The PDK used here is IHP SG13G2 with a modified .lib file: the timing, capacitance and power values were changed, while the .lef, .gds and wire RC files are unchanged. All results below are for the modified .lib, and differ from what the original PDK gives.

<file path="src/rtl/batpu_pkg.sv">
// Purpose: shared BatPU2 decode types (opcodes, branch conditions, decoded bundle).
// Latency: n/a (types and constants only).
// Backpressure: n/a.
package batpu_pkg;

    localparam int PC_W_DEF   = 10;
    localparam int INST_W_DEF = 16;

    // r0 reads as zero and discards writes.
    localparam logic [3:0] REG_ZERO = 4'h0;

    typedef enum logic [3:0] {
        OP_NOP = 4'h0,
        OP_HLT = 4'h1,
        OP_ADD = 4'h2,
        OP_SUB = 4'h3,
        OP_NOR = 4'h4,
        OP_AND = 4'h5,
        OP_XOR = 4'h6,
        OP_RSH = 4'h7,
        OP_LDI = 4'h8,
        OP_ADI = 4'h9,
        OP_JMP = 4'hA,
        OP_BRH = 4'hB,
        OP_CAL = 4'hC,
        OP_RET = 4'hD,
        OP_LOD = 4'hE,
        OP_STR = 4'hF
    } opcode_t;

    typedef enum logic [1:0] {
        COND_ZERO   = 2'd0,
        COND_NZERO  = 2'd1,
        COND_CARRY  = 2'd2,
        COND_NCARRY = 2'd3
    } cond_t;

    typedef struct packed {
        opcode_t               opcode;
        logic [3:0]            dst;
        logic [3:0]            src_a;
        logic [3:0]            src_b;
        logic                  we;
        logic [7:0]            imm8;
        logic [3:0]            offset;
        cond_t                 cond;
        logic [PC_W_DEF-1:0]   addr;
        logic [PC_W_DEF-1:0]   pc;
    } decoded_t;

    // Two-register-source ALU group (ADD..XOR); RSH is handled separately.
    function automatic logic is_alu2(input opcode_t op);
        return (op == OP_ADD) || (op == OP_SUB) || (op == OP_NOR) ||
               (op == OP_AND) || (op == OP_XOR);
    endfunction

endpackage

</file>
<file path="src/rtl/inst_field_decoder.sv">
// Purpose: split a BatPU2 instruction word into a decoded_t bundle plus source-read flags.
// Latency: combinational.
// Backpressure: none; pure function of inst/pc.
//
// Ports: inst (instruction word), pc (its PC) -> dec (field bundle),
//        reads_a / reads_b (instruction actually consumes src_a / src_b).
module inst_field_decoder
    import batpu_pkg::*;
(
    input  logic [INST_W_DEF-1:0] inst,
    input  logic [PC_W_DEF-1:0]   pc,
    output decoded_t              dec,
    output logic                  reads_a,
    output logic                  reads_b
);

    opcode_t op;
    logic    we_raw;

    assign op = opcode_t'(inst[15:12]);

    always_comb begin
        dec        = '0;
        reads_a    = 1'b0;
        reads_b    = 1'b0;
        we_raw     = 1'b0;
        dec.opcode = op;
        dec.pc     = pc;

        if (is_alu2(op)) begin
            dec.src_a = inst[11:8];
            dec.src_b = inst[7:4];
            dec.dst   = inst[3:0];
            we_raw    = 1'b1;
            reads_a   = 1'b1;
            reads_b   = 1'b1;
        end else begin
            case (op)
                OP_RSH: begin
                    dec.src_a = inst[11:8];
                    dec.dst   = inst[3:0];
                    we_raw    = 1'b1;
                    reads_a   = 1'b1;
                end
                OP_LDI: begin
                    dec.dst  = inst[11:8];
                    dec.imm8 = inst[7:0];
                    we_raw   = 1'b1;
                end
                OP_ADI: begin
                    // Accumulate-immediate: the destination is also the source.
                    dec.dst   = inst[11:8];
                    dec.src_a = inst[11:8];
                    dec.imm8  = inst[7:0];
                    we_raw    = 1'b1;
                    reads_a   = 1'b1;
                end
                OP_JMP, OP_CAL: begin
                    dec.addr = inst[PC_W_DEF-1:0];
                end
                OP_BRH: begin
                    dec.cond = cond_t'(inst[11:10]);
                    dec.addr = inst[PC_W_DEF-1:0];
                end
                OP_LOD: begin
                    dec.src_a  = inst[11:8];
                    dec.dst    = inst[7:4];
                    dec.offset = inst[3:0];
                    we_raw     = 1'b1;
                    reads_a    = 1'b1;
                end
                OP_STR: begin
                    dec.src_a  = inst[11:8];
                    dec.src_b  = inst[7:4];
                    dec.offset = inst[3:0];
                    reads_a    = 1'b1;
                    reads_b    = 1'b1;
                end
                default: begin
                    // NOP, HLT, RET and the ALU group: no fields here.
                end
            endcase
        end

        // Writes to r0 are dropped at decode so later stages never see them.
        dec.we = we_raw && (dec.dst != REG_ZERO);
    end

endmodule

</file>
<file path="src/rtl/decode_stage.sv">
// Purpose: BatPU2 decode stage - registered field split, load-use bubble, sticky halt, flush squash.
// Latency: one cycle from acceptance to bundle on outputs.
// Backpressure: stall_in holds the output register; hold_fetch stops fetch on hazard, stall or halt.
//
// Ports: clk/rst_n/clk_en; inst_in, pc_in, in_valid from fetch; stall_in, flush from downstream;
//        hold_fetch to fetch; out_valid + opcode/dst/src_a/src_b/we/imm8/offset/cond/addr/pc_out
//        bundle to register-read; halted is the sticky HLT flag.
module decode_stage
    import batpu_pkg::*;
#(
    parameter int PC_W   = PC_W_DEF,
    parameter int INST_W = INST_W_DEF
) (
    input  logic              clk,
    input  logic              rst_n,
    input  logic              clk_en,
    input  logic [INST_W-1:0] inst_in,
    input  logic [PC_W-1:0]   pc_in,
    input  logic              in_valid,
    input  logic              stall_in,
    input  logic              flush,
    output logic              hold_fetch,
    output logic              out_valid,
    output logic [3:0]        opcode,
    output logic [3:0]        dst,
    output logic [3:0]        src_a,
    output logic [3:0]        src_b,
    output logic              we,
    output logic [7:0]        imm8,
    output logic [3:0]        offset,
    output logic [1:0]        cond,
    output logic [PC_W-1:0]   addr,
    output logic [PC_W-1:0]   pc_out,
    output logic              halted
);

    decoded_t dec;
    decoded_t bundle_q;
    logic     valid_q;
    logic     halted_q;
    logic     reads_a;
    logic     reads_b;
    logic     load_use;
    logic     hazard;

    inst_field_decoder u_field_decoder (
        .inst    (inst_in),
        .pc      (pc_in),
        .dec     (dec),
        .reads_a (reads_a),
        .reads_b (reads_b)
    );

    // The loaded value is not available until one cycle after LOD leaves decode,
    // so a consumer directly behind it must wait one slot. r0 never matches
    // because a LOD to r0 writes nothing.
    always_comb begin
        load_use = valid_q && (bundle_q.opcode == OP_LOD) &&
                   (bundle_q.dst != REG_ZERO) && in_valid &&
                   ((reads_a && (dec.src_a == bundle_q.dst)) ||
                    (reads_b && (dec.src_b == bundle_q.dst)));
        // A flush discards the consumer anyway, so no reason to hold fetch for it.
        hazard = load_use && !flush;
    end

    assign hold_fetch = hazard || stall_in || halted_q;

    always_ff @(posedge clk or negedge rst_n) begin
        if (!rst_n) begin
            bundle_q <= '0;
            valid_q  <= 1'b0;
            halted_q <= 1'b0;
        end else if (clk_en) begin
            if (flush) begin
                // Squash wins over stall and hazard; a flushed HLT never halts.
                bundle_q <= '0;
                valid_q  <= 1'b0;
            end else if (!stall_in) begin
                if (halted_q || hazard || !in_valid) begin
                    bundle_q <= '0;
                    valid_q  <= 1'b0;
                end else begin
                    bundle_q <= dec;
                    valid_q  <= 1'b1;
                    if (dec.opcode == OP_HLT) begin
                        halted_q <= 1'b1;
                    end
                end
            end
        end
    end

    assign out_valid = valid_q;
    assign opcode    = bundle_q.opcode;
    assign dst       = bundle_q.dst;
    assign src_a     = bundle_q.src_a;
    assign src_b     = bundle_q.src_b;
    assign we        = bundle_q.we;
    assign imm8      = bundle_q.imm8;
    assign offset    = bundle_q.offset;
    assign cond      = bundle_q.cond;
    assign addr      = bundle_q.addr;
    assign pc_out    = bundle_q.pc;
    assign halted    = halted_q;

endmodule

</file>
<file path="config.mk">
export PLATFORM = ihp-sg13g2
export DESIGN_NAME = decode_stage
export DESIGN_NICKNAME = d
export VERILOG_FILES = /design/src/rtl/batpu_pkg.sv /design/src/rtl/inst_field_decoder.sv /design/src/rtl/decode_stage.sv
export SDC_FILE = /design/constraint.sdc
export NUM_CORES = 1
export LEC_CHECK = 0
export ABC_CLOCK_PERIOD_IN_PS = 5000
export BUFFER_PORTS_ARGS = -buffer_cell sg13g2_buf_2
export CAP_MARGIN = 25
export CELL_PAD_IN_SITES_DETAIL_PLACEMENT = 1
export CELL_PAD_IN_SITES_GLOBAL_PLACEMENT = 1
export CORE_UTILIZATION = 35
export CTS_CLUSTER_SIZE = 4
export DETAILED_ROUTE_END_ITERATION = 10
export HOLD_SLACK_MARGIN = 0.06
export LIB_FILES = /design/modified/sg13g2_stdcell_typ_1p20V_25C.lib
export PLACE_DENSITY = 0.7
export RECOVER_POWER = 100
export SLEW_MARGIN = 40
export SYNTH_ARGS = -nofsm -noshare
export SYNTH_HDL_FRONTEND = slang
export SYNTH_SLANG_ARGS = --single-unit
export TNS_END_PERCENT = 1
</file>
<file path="constraint.sdc">
create_clock -name clk -period 5 [get_ports clk]
set_input_delay 1.25 -clock clk [delete_from_list [all_inputs] [get_ports clk]]
set_output_delay 1.25 -clock clk [all_outputs]
set_load 0.01 [all_outputs]
</file>
<file path="ihp-sg13g2_excerpts/config.mk">
# From ihp-sg13g2/config.mk (excerpt)
# The design's config.mk overrides what is set with ?=.
export DONT_USE_CELLS += \
sg13g2_lgcp_1 \
sg13g2_sighold \
sg13g2_slgcp_1 \
sg13g2_dfrbp_2
export CORE_MARGIN ?= 17.5
export PLACE_DENSITY ?= 0.65
export MIN_ROUTING_LAYER    ?= Metal2
export MAX_ROUTING_LAYER    ?= Metal5
</file>
<file path="ihp-sg13g2_excerpts/tech.lef">
# From ihp-sg13g2/lef/sg13g2_tech.lef (excerpt)
LAYER Metal2
  TYPE ROUTING ;
  DIRECTION VERTICAL ;
  PITCH 0.48 ;
  WIDTH 0.20 ;
END Metal2
LAYER Metal3
  TYPE ROUTING ;
  DIRECTION HORIZONTAL ;
  PITCH 0.42 ;
  WIDTH 0.20 ;
END Metal3
LAYER Metal4
  TYPE ROUTING ;
  DIRECTION VERTICAL ;
  PITCH 0.48 ;
  WIDTH 0.20 ;
END Metal4
LAYER Metal5
  TYPE ROUTING ;
  DIRECTION HORIZONTAL ;
  PITCH 0.42 ;
  WIDTH 0.20 ;
END Metal5
# From ihp-sg13g2/lef/sg13g2_stdcell.lef (excerpt)
SITE CoreSite
  CLASS CORE ;
  SIZE 0.48 BY 3.78 ;
END CoreSite
</file>
<file path="ihp-sg13g2_excerpts/setRC.tcl">
# From ihp-sg13g2/setRC.tcl (excerpt)
# Resistance in kohm and capacitance in pF, per um of wire. Final timing uses extracted values instead.
set_layer_rc -layer Metal2 -resistance 2.53519E-03 -capacitance 1.69121E-04
set_layer_rc -layer Metal3 -resistance 1.54329E-03 -capacitance 1.82832E-04
set_layer_rc -layer Metal4 -resistance 6.31424E-04 -capacitance 1.66454E-04
set_layer_rc -layer Metal5 -resistance 6.84051E-04 -capacitance 8.57431E-05
set_wire_rc -signal -resistance 2.07259E-03 -capacitance 1.73072E-04
set_wire_rc -clock -resistance 2.48603E-03 -capacitance 1.44812E-04
</file>
<file path="ihp-sg13g2_excerpts/modified/cells.lib">
/* Modified .lib (not the original IHP SG13G2 values) */
/* Excerpt of the modified library that the flow read. Cells: for some kinds of gate, the type with
   the most total area after synthesis of run 1. Some cells of the worst setup path after synthesis
   of run 1 are included. Some of that path's arcs have their delay table, with only the index
   points near the path's slews and loads. Of an arc's conditions, only those that set its delay on
   the path are kept. Further tables are examples, with their first few index points only. Other
   cells, attributes and tables are omitted. */
/* /design/modified/sg13g2_stdcell_typ_1p20V_25C.lib (modified) */
library (sg13g2_stdcell_typ_1p20V_25C) {
  delay_model : table_lookup;
  capacitive_load_unit (1,pf);
  leakage_power_unit : "1pW";
  time_unit : "1ns";
  voltage_unit : "1V";
  nom_voltage : 1.2;
  power_lut_template (POWER_7x7ds1) {
    variable_1 : input_transition_time;
    variable_2 : total_output_net_capacitance;
  }
  lu_table_template (TIMING_DELAY_7x7ds1) {
    variable_1 : input_net_transition;
    variable_2 : total_output_net_capacitance;
  }
  power_lut_template (passive_POWER_7x1ds1) {
    variable_1 : input_transition_time;
  }
  cell (sg13g2_a21o_1) {
    area : 12.7008;
    pin (X) {
      direction : "output";
      function : "((A1*A2)+B1)";
      max_capacitance : 0.3;
      timing () {
        related_pin : "A2";
        timing_sense : positive_unate;
        timing_type : combinational;
        when : "!B1";
        cell_fall (TIMING_DELAY_7x7ds1) {
          index_1 ("0.0186, 0.0966, 0.174");
          index_2 ("0.001, 0.0234, 0.039");
          values ( \
            "0.152841, 0.25085, 0.305844", \
            "0.200342, 0.299352, 0.354251", \
            "0.233401, 0.334502, 0.389853" \
          );
        }
      }
    }
    pin (A1) {
      direction : "input";
      capacitance : 0.00236429;
    }
    pin (A2) {
      direction : "input";
      capacitance : 0.00244239;
    }
    pin (B1) {
      direction : "input";
      capacitance : 0.00228952;
    }
  }
  cell (sg13g2_a21oi_2) {
    area : 14.5152;
    pin (Y) {
      direction : "output";
      function : "!((A1*A2)+B1)";
      max_capacitance : 0.6;
      timing () {
        related_pin : "A2";
        timing_sense : negative_unate;
        timing_type : combinational;
        cell_rise (TIMING_DELAY_7x7ds1) {
          index_1 ("0.0186, 0.0966, 0.174");
          index_2 ("0.001, 0.0468");
          values ( \
            "0.077513, 0.282299", \
            "0.119394, 0.332661", \
            "0.143693, 0.37497" \
          );
        }
        cell_fall (TIMING_DELAY_7x7ds1) {
          index_1 ("0.0186, 0.0966, 0.174");
          index_2 ("0.001, 0.0468");
          values ( \
            "0.0619022, 0.209646", \
            "0.104425, 0.266474", \
            "0.131688, 0.315522" \
          );
        }
      }
    }
    pin (A1) {
      direction : "input";
      capacitance : 0.00505734;
    }
    pin (A2) {
      direction : "input";
      capacitance : 0.00528984;
    }
    pin (B1) {
      direction : "input";
      capacitance : 0.0049069;
    }
  }
  cell (sg13g2_a22oi_1) {
    area : 10.8486;
    cell_leakage_power : 266.621;
    pin (Y) {
      direction : "output";
      function : "!((A1*A2)+(B1*B2))";
      max_capacitance : 0.3;
    }
    pin (A1) {
      direction : "input";
      capacitance : 0.00270014;
    }
    pin (A2) {
      direction : "input";
      capacitance : 0.00269325;
    }
    pin (B1) {
      direction : "input";
      capacitance : 0.00264295;
    }
    pin (B2) {
      direction : "input";
      capacitance : 0.00262339;
    }
  }
  cell (sg13g2_and3_1) {
    area : 12.7008;
    cell_leakage_power : 200.927;
    pin (X) {
      direction : "output";
      function : "(A*B*C)";
      max_capacitance : 0.3;
      timing () {
        related_pin : "A";
        timing_sense : positive_unate;
        timing_type : combinational;
        cell_rise (TIMING_DELAY_7x7ds1) {
          index_1 ("0.0186, 0.0966");
          index_2 ("0.001, 0.0234, 0.039");
          values ( \
            "0.116871, 0.21516, 0.272312", \
            "0.15821, 0.257163, 0.31469" \
          );
        }
      }
    }
    pin (A) {
      direction : "input";
      capacitance : 0.00174965;
    }
    pin (B) {
      direction : "input";
      capacitance : 0.00173494;
    }
    pin (C) {
      direction : "input";
      capacitance : 0.00174051;
    }
  }
  cell (sg13g2_buf_8) {
    area : 23.5872;
    cell_leakage_power : 1191.43;
    pin (X) {
      direction : "output";
      function : "A";
      max_capacitance : 2.4;
      timing () {
        related_pin : "A";
        timing_sense : positive_unate;
        timing_type : combinational;
        cell_rise (TIMING_DELAY_7x7ds1) {
          index_1 ("0.0186, 0.0966, 0.174, 0.3294, 0.6408");
          index_2 ("0.001, 0.1872");
          values ( \
            "0.0743076, 0.171186", \
            "0.124592, 0.223034", \
            "0.157307, 0.25836", \
            "0.204613, 0.311602", \
            "0.269836, 0.389534" \
          );
        }
      }
    }
    pin (A) {
      direction : "input";
      capacitance : 0.00642433;
    }
  }
  cell (sg13g2_dfrbpq_1) {
    area : 48.9888;
    cell_leakage_power : 1281.4;
    pin (Q) {
      direction : "output";
      function : "IQ";
      max_capacitance : 0.3;
      timing () {
        related_pin : "CLK";
        timing_sense : non_unate;
        timing_type : rising_edge;
        cell_rise (TIMING_DELAY_7x7ds1) {
          index_1 ("0.0186, 0.0966, 0.174");
          index_2 ("0.001, 0.0234, 0.039");
          values ( \
            "0.175069, 0.248143, 0.296657", \
            "0.217149, 0.290866, 0.33951", \
            "0.245898, 0.31948, 0.368112" \
          );
        }
      }
    }
    pin (CLK) {
      direction : "input";
      capacitance : 0.00218805;
      internal_power () {
        rise_power (passive_POWER_7x1ds1) {
          index_1 ("0.0186, 0.0966");
          values ( \
            "0.0101631, 0.00980766" \
          );
        }
      }
    }
    pin (D) {
      direction : "input";
      capacitance : 0.0011215;
    }
    pin (RESET_B) {
      direction : "input";
      capacitance : 0.00401846;
    }
    ff (IQ,IQN) {
      clear : "RESET_B'";
      clocked_on : "CLK";
      next_state : "D";
    }
  }
  cell (sg13g2_inv_1) {
    area : 5.4432;
    cell_leakage_power : 156.878;
    pin (Y) {
      direction : "output";
      function : "!(A)";
      max_capacitance : 0.3;
      timing () {
        related_pin : "A";
        timing_sense : negative_unate;
        timing_type : combinational;
        cell_rise (TIMING_DELAY_7x7ds1) {
          index_1 ("0.0186, 0.0966");
          index_2 ("0.001, 0.0234, 0.039");
          values ( \
            "0.0269398, 0.111215, 0.167859", \
            "0.0521818, 0.166866, 0.225768" \
          );
        }
      }
    }
    pin (A) {
      direction : "input";
      capacitance : 0.00263805;
    }
  }
  cell (sg13g2_mux2_1) {
    area : 18.144;
    cell_leakage_power : 325.167;
    pin (X) {
      direction : "output";
      function : "(!S*A0)+(S*A1)";
      max_capacitance : 0.3;
      timing () {
        related_pin : "A0";
        timing_sense : positive_unate;
        timing_type : combinational;
        cell_rise (TIMING_DELAY_7x7ds1) {
          index_1 ("0.0186, 0.0966, 0.174");
          index_2 ("0.001, 0.0234, 0.039");
          values ( \
            "0.074652, 0.141382, 0.183326", \
            "0.108209, 0.175254, 0.217289", \
            "0.131045, 0.198933, 0.241104" \
          );
        }
      }
    }
    pin (A0) {
      direction : "input";
      capacitance : 0.00289177;
    }
    pin (A1) {
      direction : "input";
      capacitance : 0.00299999;
    }
    pin (S) {
      direction : "input";
      capacitance : 0.00525232;
    }
  }
  cell (sg13g2_nand2_1) {
    area : 7.2576;
    cell_leakage_power : 132.43;
    pin (Y) {
      direction : "output";
      function : "!(A*B)";
      max_capacitance : 0.3;
      timing () {
        related_pin : "A";
        timing_sense : negative_unate;
        timing_type : combinational;
        cell_rise (TIMING_DELAY_7x7ds1) {
          index_1 ("0.0186, 0.0966, 0.174");
          index_2 ("0.001, 0.0234, 0.039");
          values ( \
            "0.0243083, 0.0929405, 0.139203", \
            "0.046765, 0.138579, 0.186491", \
            "0.0579719, 0.17474, 0.228374" \
          );
        }
      }
      internal_power () {
        related_pin : "B";
        rise_power (POWER_7x7ds1) {
          index_1 ("0.0186, 0.0966");
          index_2 ("0.001, 0.0234");
          values ( \
            "0.0013427, 0.00144426", \
            "0.0012377, 0.00135056" \
          );
        }
      }
    }
    pin (A) {
      direction : "input";
      capacitance : 0.00222217;
    }
    pin (B) {
      direction : "input";
      capacitance : 0.00229315;
    }
  }
  cell (sg13g2_nor2b_1) {
    area : 9.072;
    cell_leakage_power : 177.151;
    pin (Y) {
      direction : "output";
      function : "!(A+!B_N)";
      max_capacitance : 0.3;
      timing () {
        related_pin : "B_N";
        timing_sense : positive_unate;
        timing_type : combinational;
        cell_rise (TIMING_DELAY_7x7ds1) {
          index_1 ("0.0186, 0.0966");
          index_2 ("0.001, 0.0234");
          values ( \
            "0.0805175, 0.227583", \
            "0.11808, 0.265423" \
          );
        }
      }
    }
    pin (A) {
      direction : "input";
      capacitance : 0.00274807;
    }
    pin (B_N) {
      direction : "input";
      capacitance : 0.00212997;
    }
  }
  cell (sg13g2_o21ai_1) {
    area : 9.072;
    cell_leakage_power : 168.431;
    pin (Y) {
      direction : "output";
      function : "!((A1+A2)*B1)";
      max_capacitance : 0.3;
      timing () {
        related_pin : "A1";
        timing_sense : negative_unate;
        timing_type : combinational;
        cell_rise (TIMING_DELAY_7x7ds1) {
          index_1 ("0.0186, 0.0966");
          index_2 ("0.001, 0.0234, 0.039");
          values ( \
            "0.116973, 0.391347, 0.579222", \
            "0.16686, 0.448056, 0.636426" \
          );
        }
      }
      internal_power () {
        related_pin : "B1";
        rise_power (POWER_7x7ds1) {
          index_1 ("0.0186, 0.0966");
          index_2 ("0.001, 0.0234");
          values ( \
            "0.0012946, 0.00168719", \
            "0.00117737, 0.00150676" \
          );
        }
      }
    }
    pin (A1) {
      direction : "input";
      capacitance : 0.00316926;
    }
    pin (A2) {
      direction : "input";
      capacitance : 0.00314016;
    }
    pin (B1) {
      direction : "input";
      capacitance : 0.00301705;
    }
  }
  cell (sg13g2_or3_1) {
    area : 12.7008;
    pin (X) {
      direction : "output";
      function : "(A+B+C)";
      max_capacitance : 0.3;
      timing () {
        related_pin : "C";
        timing_sense : positive_unate;
        timing_type : combinational;
        cell_rise (TIMING_DELAY_7x7ds1) {
          index_1 ("0.0186, 0.0966");
          index_2 ("0.001, 0.0234");
          values ( \
            "0.0597834, 0.129873", \
            "0.098206, 0.169248" \
          );
        }
      }
    }
    pin (A) {
      direction : "input";
      capacitance : 0.00233481;
    }
    pin (B) {
      direction : "input";
      capacitance : 0.00227487;
    }
    pin (C) {
      direction : "input";
      capacitance : 0.00216277;
    }
  }
  cell (sg13g2_or4_1) {
    area : 14.5152;
    cell_leakage_power : 238.289;
    pin (X) {
      direction : "output";
      function : "(A+B+C+D)";
      max_capacitance : 0.3;
    }
    pin (A) {
      direction : "input";
      capacitance : 0.00232906;
    }
    pin (B) {
      direction : "input";
      capacitance : 0.00224744;
    }
    pin (C) {
      direction : "input";
      capacitance : 0.00221795;
    }
    pin (D) {
      direction : "input";
      capacitance : 0.00214406;
    }
  }
  cell (sg13g2_xnor2_1) {
    area : 14.5152;
    cell_leakage_power : 447.964;
    pin (Y) {
      direction : "output";
      function : "!(A^B)";
      max_capacitance : 0.3;
      timing () {
        related_pin : "A";
        timing_sense : non_unate;
        timing_type : combinational;
        cell_rise (TIMING_DELAY_7x7ds1) {
          index_1 ("0.0186, 0.0966, 0.174");
          index_2 ("0.001, 0.0234, 0.039");
          values ( \
            "0.0930173, 0.31877, 0.472553", \
            "0.140114, 0.373777, 0.528183", \
            "0.169371, 0.421288, 0.577028" \
          );
        }
      }
    }
    pin (A) {
      direction : "input";
      capacitance : 0.00455365;
    }
    pin (B) {
      direction : "input";
      capacitance : 0.00412153;
    }
  }
}
</file>
Results with the modified .lib:
* The excerpt's cells in the synthesized netlist of run 1
** Cells by type
- dfrbpq_1 :: count 53, area of all instances 2596.4 um^2
- nand2_1 :: count 58, area of all instances 420.9 um^2
- o21ai_1 :: count 41, area of all instances 372.0 um^2
- buf_8 :: count 7, area of all instances 165.1 um^2
- a22oi_1 :: count 13, area of all instances 141.0 um^2
- xnor2_1 :: count 8, area of all instances 116.1 um^2
- inv_1 :: count 18, area of all instances 98.0 um^2
- mux2_1 :: count 3, area of all instances 54.4 um^2
- a21o_1 :: count 4, area of all instances 50.8 um^2
- nor2b_1 :: count 5, area of all instances 45.4 um^2
- and3_1 :: count 3, area of all instances 38.1 um^2
- a21oi_2 :: count 2, area of all instances 29.0 um^2
- or4_1 :: count 2, area of all instances 29.0 um^2
- or3_1 :: count 1, area of all instances 12.7 um^2
- other types (16) :: count 68, area of all instances 694.9 um^2
- all cells :: count 286, area of all instances 4863.9 um^2

* Cell delays on the worst setup path before layout of run 1
No wires, ideal clock.
** Start of the path
- Kind :: input to output
- Arrival at the input port :: 1.2500 ns
** Arc by arc
- buf_8 :: timing arc A to X, edge in and out rise to rise, input slew 0.0000 ns, output load 0.0211 pF, cell delay 0.0727 ns, output arrival 1.3227 ns
- nor2b_1 :: timing arc B_N to Y, edge in and out rise to rise, input slew 0.0308 ns, output load 0.0054 pF, cell delay 0.1151 ns, output arrival 1.4378 ns
- a21oi_2 :: timing arc A2 to Y, edge in and out rise to fall, input slew 0.0720 ns, output load 0.0046 pF, cell delay 0.1034 ns, output arrival 1.5412 ns
- a21o_1 :: timing arc A2 to X, edge in and out fall to fall, input slew 0.0625 ns, output load 0.0052 pF, cell delay 0.1981 ns, output arrival 1.7393 ns
- a21oi_2 :: timing arc A2 to Y, edge in and out fall to rise, input slew 0.0528 ns, output load 0.0294 pF, cell delay 0.2251 ns, output arrival 1.9644 ns
- buf_8 :: timing arc A to X, edge in and out rise to rise, input slew 0.2254 ns, output load 0.0316 pF, cell delay 0.1899 ns, output arrival 2.1542 ns
- or3_1 :: timing arc C to X, edge in and out rise to rise, input slew 0.0511 ns, output load 0.0100 pF, cell delay 0.1041 ns, output arrival 2.2583 ns
** At the end point
- Data arrival time :: 2.2583 ns
- Data required time :: 3.7500 ns
- Path slack :: 1.4917 ns

Results with the modified .lib:
==> run summary, run 1 <==
fmax -> 263 MHz
fin crit period -> 3.80 ns
# resized after CTS -> 0
setup violators final -> 0
placed cell areas -> 5570 um2
drt drc -> 0
n_diodes -> 0
crit-path cells -> buf_1, buf_1, nor2b_1, a22oi_1, a21o_1, a21oi_1, or3_1, buf_1
Initial Util -> 36.5%
Setup Fix Bufs, Post-CTS -> 0
RSZ-0062 raised after global routing -> false
worst path bufs/invs -> 3
final wirelength -> 11,900 um
vias in the first global route -> 2,571
Rel. slew slack -> 74.0%
syn avg cell area -> 17.0 um2
Worst Path Required -> 3.75 ns
Hold Crit Class -> reg -> reg
Post-CTS Hold Buffers -> 0
leakage -> 0.866 uW
Worst setup startpoint -> inst_in[13]
CTS Buffer Depth -> 2
1st-pass router iterations -> 4
Buffers on Ports -> 85
Via density -> 5.98
PD cells -> 130 nW/um2
Top delay family on crit path -> compound AO/OA/AOI/OAI gates
r2r endpoint -> offset[3]
sequential element share of the synthesized area -> 53.4%
Crit. path cell count -> 8
synth-to-layout area growth -> 15.1%
CP most frequent cell -> buf_1
VDD IR max -> 1340 uV
clock transition at the registers of the reported paths -> 0.06 ns
setup slack after layout -> 1.20 ns
Worst Setup EP -> hold_fetch
share of layout cells above drive strength 1 -> 10.1%
CTS sink count -> 53
worst flop-to-flop path startpoint -> dst[3]
DR vias -> 2,368
Post-synth top flop -> dfrbpq_1
nets -> 427
Slew @ Worst Pin -> 0.652 ns
clock skew -> 0.0104 ns
Setup crit start kind -> input port
design area -> 5600 um2
Netlist Area Pre-Place -> 4860 um2
max-fanout violation count -> 0
Multi-input gate area -> 1830 um2
Die Ht -> 153 um
post-route ant nets -> 0
H-tree Lvls -> 3
CP Class -> in -> out
crit-path max FO -> 6
CP endpoint kind -> output port
synth warn -> 1
detailed-routing wirelength on Metal2 -> 6690 um
WL Metal4 -> 361 um
I/O pin cnt -> 86
register bit total from synthesis -> 53
Metal3 wire len -> 4840 um
die width -> 153 um
largest net degree at the start of global routing -> 9
Fill cells -> 975
syn nets -> 318
Worst-Skew Late Latency -> 0.32 ns
CTS buffer count -> 9
register area -> 2600 um2
max cap viols -> 0
total routing usage reported by global routing -> 6.93%
Synth Instances -> 286
crit path DAT -> 2.55 ns
GP Congestion -> 0.494
hpwl dp -> 9490 um
Tap Count -> 0
crit-path max cell delay -> 0.23 ns
# rows -> 30
1st-iter DRT viols -> 161
Final Hold Fails -> 0
gr ovfl total -> 0
core area -> 13,300 um2
wire length per cell -> 30.0 um
initial antenna violation count -> 0
first-pass GRT wire length -> 18,100 um
setup TNS -> 0 ns
Final Max Tran Viols -> 0
CTS root buf -> buf_4
TritonCTS clock tree -> done
status -> finished clean
Placement Setup Slack -> 1.32 ns
CP max stage cell -> a21o_1
R2R Setup Slk -> 2.54 ns
die area -> 23,400 um2
final worst path period share -> 76.0%
Netlist cell types -> 30
R2R cell count -> 9
-- sequential cells by signal, summed over array words and instances, names as in the netlist, 2 cells and up --
signal and flops:
src_a 4, opcode 4, src_b 4, dst 4, pc_out 10, addr 10, imm8 8, offset 4
cond 2
-- power by group --
| part | switching [uW] | internal (uW) |
|---|---|---|
| clock | 83.8 | 44.2 |
| combinational | 37.3 | 19.0 |
| sequential | 4.76 | 538 |
-- placed cells by master, fill, tap and decap left out, drive strengths merged --
| cell type | netlist | routed |
|---|---|---|
| or3 | 1 | 1 |
| or4 | 2 | 2 |
| buf | 23 | 130 |
| nand3 | 12 | 12 |
| nor4 | 3 | 3 |
| nor3 | 3 | 3 |
| mux2 | 3 | 3 |
| o21ai | 41 | 41 |
| a221oi | 3 | 3 |
| and3 | 3 | 3 |
| a21o | 4 | 4 |
| inv | 18 | 21 |
| a21oi | 3 | 3 |
| and2 | 4 | 4 |
| nor2b | 7 | 7 |
| nor2 | 4 | 4 |
| and4 | 1 | 1 |
| nand2b | 6 | 6 |
| a22oi | 13 | 13 |
| xnor2 | 8 | 8 |
| dfrbpq | 53 | 53 |
| nand2 | 58 | 58 |
| nand4 | 13 | 13 |
-- synthesized netlist by cell type, types with 2 or more instances --
cell type	n	area share (%)
nand2b_1	6	1.1
buf_2	2	0.37
nor3_1	3	0.56
xnor2_1	8	2.4
and3_1	3	0.78
mux2_1	3	1.1
nor4_1	2	0.45
and2_1	4	0.75
a221oi_1	3	0.90
a21o_1	4	1.0
nand3_1	12	2.2
nor2b_1	5	0.93
inv_1	18	2.0
a21oi_2	2	0.60
nor2_1	3	0.45
buf_1	13	1.9
dfrbpq_1	53	53
a22oi_1	13	2.9
nand2_1	58	8.7
o21ai_1	41	7.6
nand4_1	13	2.9
buf_8	7	3.4
nor2b_2	2	0.52
or4_1	2	0.60
-- per-stage QoR --
step                cells  utilization (%)  total power (uW)  hold slack, ns
finish                396             42.0               728           0.345
global route          396             42.0               756           0.368
floorplan             286                -               581           0.344
detailed placement    384             41.8               612           0.333
CTS                   396             42.9               736           0.353
global placement      384             41.8               611           0.327
-- routing by layer --
metal   vias up  track usage [%]  part of all wire (%)
Metal5        -                0                     0
Metal4        0                0                   3.0
Metal3       41             9.99                    41
Metal2     1094             18.8                    56
Metal1     1233                -                     -
-- how the worst min path moves through the flow --
stage,from,to,slack [ns],cells after the start
floorplan,pc_out[0],pc_out[0],0.34,2
global placement,pc_out[8],pc_out[8],0.33,2
detailed placement,pc_out[5],pc_out[5],0.33,2
CTS,pc_out[5],pc_out[5],0.35,2
global route,pc_out[8],pc_out[8],0.37,2
finish,pc_out[7],pc_out[7],0.34,2
-- area by class of cell --
type | count | area share, %
sequential | 53 | 46.4
timing repair buffer | 121 | 16.6
inverter | 18 | 1.75
clock inverter | 3 | 0.292
multi-input combinational | 192 | 32.7
clock buffer | 9 | 2.33
-- worst min-delay path: stages, from the launching register on --
cell      delay [ns]
dfrbpq_1        0.21
nand2_1         0.04
o21ai_1         0.06
-- cells by family (layout without fill, tap and decap cells) --
family / count (synthesis) / count (layout) / synth area share [%]
AOI/OAI and AO/OA: 64 / 64 / 13.3
xor gates and xnor gates: 8 / 8 / 2.39
buffers and inverters: 41 / 151 / 8.65
DFF: 53 / 53 / 53.4
muxes: 3 / 3 / 1.12
and+or+nand+nor: 117 / 117 / 21.2
Power figures use the tool's default switching activity.
==> run 2, diff against run 1 <==
--- a/config.mk
+++ b/config.mk
@@ -5,7 +5,7 @@
 export SDC_FILE = /design/constraint.sdc
 export NUM_CORES = 1
 export LEC_CHECK = 0
-export ABC_CLOCK_PERIOD_IN_PS = 5000
+export ABC_CLOCK_PERIOD_IN_PS = 3200
 export BUFFER_PORTS_ARGS = -buffer_cell sg13g2_buf_2
 export CAP_MARGIN = 25
 export CELL_PAD_IN_SITES_DETAIL_PLACEMENT = 1
@@ -15,7 +15,7 @@
 export DETAILED_ROUTE_END_ITERATION = 10
 export HOLD_SLACK_MARGIN = 0.06
 export LIB_FILES = /design/modified/sg13g2_stdcell_typ_1p20V_25C.lib
-export PLACE_DENSITY = 0.7
+export PLACE_DENSITY = 0.73
 export RECOVER_POWER = 100
 export SLEW_MARGIN = 40
 export SYNTH_ARGS = -nofsm -noshare
==> constraint.sdc (replaced) <==
create_clock -name clk -period 3.2 [get_ports clk]
set_input_delay 0.8 -clock clk [delete_from_list [all_inputs] [get_ports clk]]
set_output_delay 0.8 -clock clk [all_outputs]
set_load 0.01 [all_outputs]
Results with the modified .lib:
==> run 2 against run 1 <==
Against the previous run: power grew 55%; die area is the same; critical path depth is the same; sequential power grew 56%; combinational power grew 57%; wire length shrank 0.71%; via count grew 0.63%; cell count shrank 0.25%.
==> run summary, run 2 (synthesized netlist as in run 1, its figures left out) <==
DR vias -> 2,383 (+0.63%)
Seq pwr share -> 75.4% (+0.8 points)
1st-pass router iterations -> 4 (unchanged)
hold_sp -> pc_out[9]
crit-path max FO -> 8 (+2)
TritonCTS clock tree -> done
GP Congestion -> 0.480 (-2.8%)
CTS sink count -> 53 (unchanged)
Net Switching -> 185 uW (+47%)
setup violators final -> 0 (unchanged)
Setup crit start kind -> input port
Worst Path Required -> 2.40 ns (-1.35 ns)
fin cells -> 395 (-0.25%)
Hold WS -> 0.341 ns (-0.00413 ns)
most common cell after layout, fill and taps aside -> buf_1
die area -> 23,400 um2 (unchanged)
cell internal pwr -> 941 uW (+56%)
Worst-Skew Late Latency -> 0.32 ns (about the same)
Cells on Worst Hold Path -> 2 (unchanged)
# rows -> 30 (unchanged)
final worst path period share -> 91.5%
# resized after CTS -> 0 (unchanged)
Metal4 usage -> 0.0780% (+0.078 points)
setup TNS -> 0 ns (unchanged)
gr ovfl total -> 0 (unchanged)
Rel. slew slack -> 77.8% (+3.8 points)
fin crit period -> 2.93 ns
drt drc -> 0 (unchanged)
fin util -> 41.9% (-0.068 points)
die width -> 153 um (unchanged)
clock skew -> 0.0100 ns (-0.000373 ns)
worst flop-to-flop path startpoint -> dst[3]
GR Util Metal3 -> 10.6% (+0.62 points)
Tap Count -> 0 (unchanged)
CTS Buffer Depth -> 2 (unchanged)
max-fanout violation count -> 0 (unchanged)
CTS buffer count -> 9 (unchanged)
hpwl dp -> 9630 um (+1.5%)
wire length per cell -> 29.9 um (-0.46%)
Die Ht -> 153 um (unchanged)
Fill cells -> 986 (+1.1%)
CTS root buf -> buf_4
Switching Share -> 16.4% (-0.85 points)
nets -> 426 (-0.23%)
CP Class -> in -> out
RSZ-0062 raised after global routing -> false
commonest non-fill, non-tap cells in the layout -> buf_1 (92), nand2_1 (58), dfrbpq_1 (53)
first-pass GRT wire length -> 18,100 um (-0.12%)
R2R Setup Slk -> 1.19 ns (-1.35 ns)
Final Max Tran Viols -> 0 (unchanged)
status -> finished clean
total routing usage reported by global routing -> 6.89% (-0.038 points)
Hold Crit Class -> reg -> reg
hold path endpoint -> pc_out[9]
synth-to-layout area growth -> 14.9%
final wirelength -> 11,800 um (-0.71%)
clock transition at the registers of the reported paths -> 0.06 ns (about the same)
n_diodes -> 0 (unchanged)
Initial Util -> 36.5% (unchanged)
Final Hold Fails -> 0 (unchanged)
PD cells -> 202 nW/um2 (+55%)
initial antenna violation count -> 0 (unchanged)
Buffers on Ports -> 85 (unchanged)
dpl cells -> 383 (-0.26%)
CP endpoint kind -> output port
post-route ant nets -> 0 (unchanged)
Via density -> 6.03 (+0.89%)
r2r endpoint -> imm8[2]
clock network power share -> 16.8% (-0.9 points)
Post-CTS Hold Buffers -> 0 (unchanged)
core area -> 13,300 um2 (unchanged)
Slew @ Worst Pin -> 0.556 ns (-0.0956 ns)
leakage -> 0.861 uW (-0.61%)
combinational power share -> 7.9% (+0.2 points)
H-tree Lvls -> 3 (unchanged)
I/O pin cnt -> 86 (unchanged)
R2R cell count -> 7 (-2)
Metal2 Usage GRT -> 17.7% (-1.1 points)
VDD IR max -> 2250 uV (+68%)
Setup Fix Bufs, Post-CTS -> 0 (unchanged)
1st-iter DRT viols -> 87 (-46%)
share of layout cells above drive strength 1 -> 10.1% (+0.026 points)
max cap viols -> 0 (unchanged)
fmax -> 342 MHz
crit path DAT -> 2.13 ns (-0.42 ns)
largest net degree at the start of global routing -> 9 (unchanged)
vias in the first global route -> 2,566 (-0.19%)
Top Usage Layer GRT -> Metal2
-- run 2: cell types whose count changed in the layout (fill, tap and decap cells not counted), sizes merged --
cell / delta
buf: -1
-- run 2: per-stage QoR --
stage                     instance area [um2]  setup slack, ns  power (uW)
after global routing                     5590            0.119        1170
final                                    5590            0.273        1130
after floorplan                          4860            0.592         908
after detailed placement                 5570            0.342         958
after global placement                   5570            0.412         955
after CTS                                5720            0.338        1140
-- run 2: power by group through the flow --
stage	Sequential (uW)	Combinational, uW	Clock, uW
after floorplan	867	41.0	0
after global placement	864	90.8	0
after detailed placement	864	93.3	0
after CTS	849	93.7	200
after global routing	848	101	225
final	849	88.5	189
-- run 2: layout make-up --
type	instances	area, um2	area share, %
Sequential cell	53	2600	46.4
Inverter	18	98.0	1.75
Timing Repair Buffer	120	922	16.5
Clock buffer	9	131	2.34
Multi-Input combinational cell	192	1830	32.7
Clock inverter	3	16.3	0.292
-- run 2: worst max path at each step --
stage | slack, ns | from | depth (start not counted) | endpoint
2_1_floorplan | 0.59 | inst_in[12] | 7 | hold_fetch
3_3_place_gp | 0.41 | inst_in[14] | 8 | hold_fetch
3_5_place_dp | 0.34 | inst_in[14] | 8 | hold_fetch
4_1_cts | 0.34 | inst_in[14] | 8 | hold_fetch
5_1_grt | 0.12 | inst_in[14] | 8 | hold_fetch
6_report | 0.27 | inst_in[14] | 8 | hold_fetch
-- run 2: critical path, stage by stage --
cell and delay [ns]:
buf_1 0.13, buf_1 0.20, nor2b_1 0.15, a21oi_1 0.09, a21o_1 0.23, a21oi_2 0.25
or3_1 0.14, buf_1 0.13
-- run 2: metal layers --
metal / share of wire, % / routed length (um)
Metal5: 0 / 0
Metal4: 1.1 / 124
Metal3: 43 / 5070
Metal2: 56 / 6610
==> run 3, diff against run 2 <==
--- a/config.mk
+++ b/config.mk
@@ -8,14 +8,12 @@
 export ABC_CLOCK_PERIOD_IN_PS = 3200
 export BUFFER_PORTS_ARGS = -buffer_cell sg13g2_buf_2
 export CAP_MARGIN = 25
-export CELL_PAD_IN_SITES_DETAIL_PLACEMENT = 1
-export CELL_PAD_IN_SITES_GLOBAL_PLACEMENT = 1
 export CORE_UTILIZATION = 35
 export CTS_CLUSTER_SIZE = 4
 export DETAILED_ROUTE_END_ITERATION = 10
 export HOLD_SLACK_MARGIN = 0.06
 export LIB_FILES = /design/modified/sg13g2_stdcell_typ_1p20V_25C.lib
-export PLACE_DENSITY = 0.73
+export PLACE_DENSITY = 0.59
 export RECOVER_POWER = 100
 export SLEW_MARGIN = 40
 export SYNTH_ARGS = -nofsm -noshare
Results with the modified .lib:
==> run 3 against run 2 <==
Against the previous run: register-to-register slack lost 0.21 ns; flip-flop and latch count unchanged; sequential share of layout area decreased by 0.18 points; combinational power shrank 1%; utilization is 0.16 points higher; via count increased by 0.59%; non-clock buffer count rose by 2; clock skew is 0.0056 ns lower; cell count rose by 0.51%; first-iteration DRC count rose by 62%; critical endpoint unchanged; largest cell class unchanged; highest routed layer unchanged.
==> run summary, run 3 (synthesized netlist as in run 1, its figures left out) <==
status -> finished clean
Placement Setup Slack -> 0.366 ns (+0.0244 ns)
CP most frequent cell -> buf_1
total routing usage reported by global routing -> 6.72% (-0.17 points)
clock transition at the registers of the reported paths -> 0.06 ns (about the same)
share of layout cells above drive strength 1 -> 10.6% (+0.45 points)
vias in the first global route -> 2,508 (-2.3%)
hold path endpoint -> imm8[0]
Buffers on Ports -> 85 (unchanged)
Fill cells -> 852 (-14%)
H-tree Lvls -> 3 (unchanged)
Multi-input gate area -> 1830 um2 (+0.30%)
Worst-Skew Late Latency -> 0.32 ns (about the same)
crit-path max cell delay -> 0.23 ns (-0.02 ns)
I/O pin cnt -> 86 (unchanged)
Final Max Tran Viols -> 0 (unchanged)
hpwl dp -> 9230 um (-4.1%)
1st-iter DRT viols -> 141 (+62%)
crit-path max FO -> 7 (-1)
max cap viols -> 0 (unchanged)
# rows -> 30 (unchanged)
# resized after CTS -> 0 (unchanged)
drt drc -> 0 (unchanged)
leakage -> 0.923 uW (+7.2%)
Die Ht -> 153 um (unchanged)
DR vias -> 2,397 (+0.59%)
largest net degree at the start of global routing -> 9 (unchanged)
RSZ-0062 raised after global routing -> false
CP Class -> in -> out
Hold Crit Class -> reg -> reg
r2r endpoint -> dst[2]
Net Switching -> 189 uW (+2.1%)
Tap Count -> 0 (unchanged)
commonest non-fill, non-tap cells in the layout -> buf_1 (93), nand2_1 (58), dfrbpq_1 (53)
combinational power share -> 7.7% (-0.2 points)
clock skew -> 0.00445 ns (-0.00558 ns)
cell internal pwr -> 940 uW (about the same)
Setup crit start kind -> input port
1st-pass router iterations -> 4 (unchanged)
die area -> 23,400 um2 (unchanged)
R2R Setup Slk -> 0.98 ns (-0.21 ns)
TritonCTS clock tree -> done
Worst Path Required -> 2.40 ns (about the same)
n_diodes -> 0 (unchanged)
Post-CTS Hold Buffers -> 0 (unchanged)
first-pass GRT wire length -> 17,600 um (-2.5%)
Power, Total -> 1130 uW (+0.35%)
CTS root buf -> buf_4
Cells on Worst Hold Path -> 2 (unchanged)
CTS sink count -> 53 (unchanged)
PD cells -> 201 nW/um2 (about the same)
Setup Fix Bufs, Post-CTS -> 0 (unchanged)
wire length per cell -> 28.5 um (-4.7%)
setup TNS -> 0 ns (unchanged)
worst flop-to-flop path startpoint -> dst[2]
setup slack after layout -> 0.346 ns (+0.0734 ns)
design area -> 5610 um2 (+0.39%)
Via density -> 6.04 (about the same)
GP Congestion -> 0.502 (+4.7%)
register area -> 2600 um2 (unchanged)
setup violators final -> 0 (unchanged)
initial antenna violation count -> 0 (unchanged)
crit-path cells -> buf_1, buf_1, nand2_1, a22oi_1, a21o_1, a21oi_2, or3_1, buf_1
fmax -> 350 MHz (+2.6%)
Slew @ Worst Pin -> 0.687 ns (+0.131 ns)
fin crit period -> 2.85 ns (-0.0734 ns)
CTS buffer count -> 9 (unchanged)
CTS Buffer Depth -> 2 (unchanged)
R2R cell count -> 8 (+1)
core area -> 13,300 um2 (unchanged)
most common cell after layout, fill and taps aside -> buf_1
gr ovfl total -> 0 (unchanged)
placed cell areas -> 5580 um2 (+0.23%)
clock network power share -> 17.1% (+0.3 points)
CP max stage cell -> a21o_1
Final Hold Fails -> 0 (unchanged)
Initial Util -> 36.5% (unchanged)
Seq pwr share -> 75.2% (-0.2 points)
Rel. slew slack -> 72.6% (-5.2 points)
post-route ant nets -> 0 (unchanged)
CP endpoint kind -> output port
max-fanout violation count -> 0 (unchanged)
nets -> 428 (+0.47%)
Switching Share -> 16.7% (+0.29 points)
die width -> 153 um (unchanged)
Worst setup startpoint -> inst_in[14]
VDD IR max -> 1800 uV (-20%)
fin util -> 42.1% (+0.16 points)
final wirelength -> 11,300 um (-4.2%)
crit path DAT -> 2.05 ns (-0.08 ns)
synth-to-layout area growth -> 15.4%
hold_sp -> imm8[0]
final worst path period share -> 89.2% (-2.3 points)
==> run 3: through the flow <==
step,hold WS (ns),instances
global route,0.367,397
detailed placement,0.331,385
global placement,0.323,385
CTS,0.351,397
finish,0.344,397
floorplan,0.344,286
==> run 3: routing by layer <==
metal	vias to the layer above	global-route usage [%]	routed length, um
Metal1	1242	-	-
Metal4	0	0	272
Metal3	43	11.0	5250
Metal5	-	0	0
Metal2	1112	16.4	5790
==> run 3: area by class of cell <==
class	count	share of cell area (%)
sequential	53	46.3
inverter	18	1.75
clock inverter	3	0.291
timing repair buffer	122	16.7
multi-input combinational	192	32.7
clock buffer	9	2.33
==> run 3: worst max path at each step <==
stage	endpoint	depth (start not counted)
after floorplan	hold_fetch	7
after global placement	imm8[4]	9
after detailed placement	imm8[1]	10
after CTS	hold_fetch	8
after global routing	hold_fetch	8
final	hold_fetch	8
==> run 3: critical path, delay by kind of cell <==
| family | cells | cell delay, ns |
|---|---|---|
| compound gates | 3 | 0.56 |
| buf+inv | 3 | 0.45 |
| simple gates | 2 | 0.25 |
==> run 3: power groups by stage <==
stage                     combinational [uW]  sequential, uW  clock, uW
after floorplan                         41.0             867          0
after global placement                  90.5             865          0
after detailed placement                91.7             865          0
after CTS                               92.1             850        202
after global routing                     100             849        229
final                                   87.2             850        194
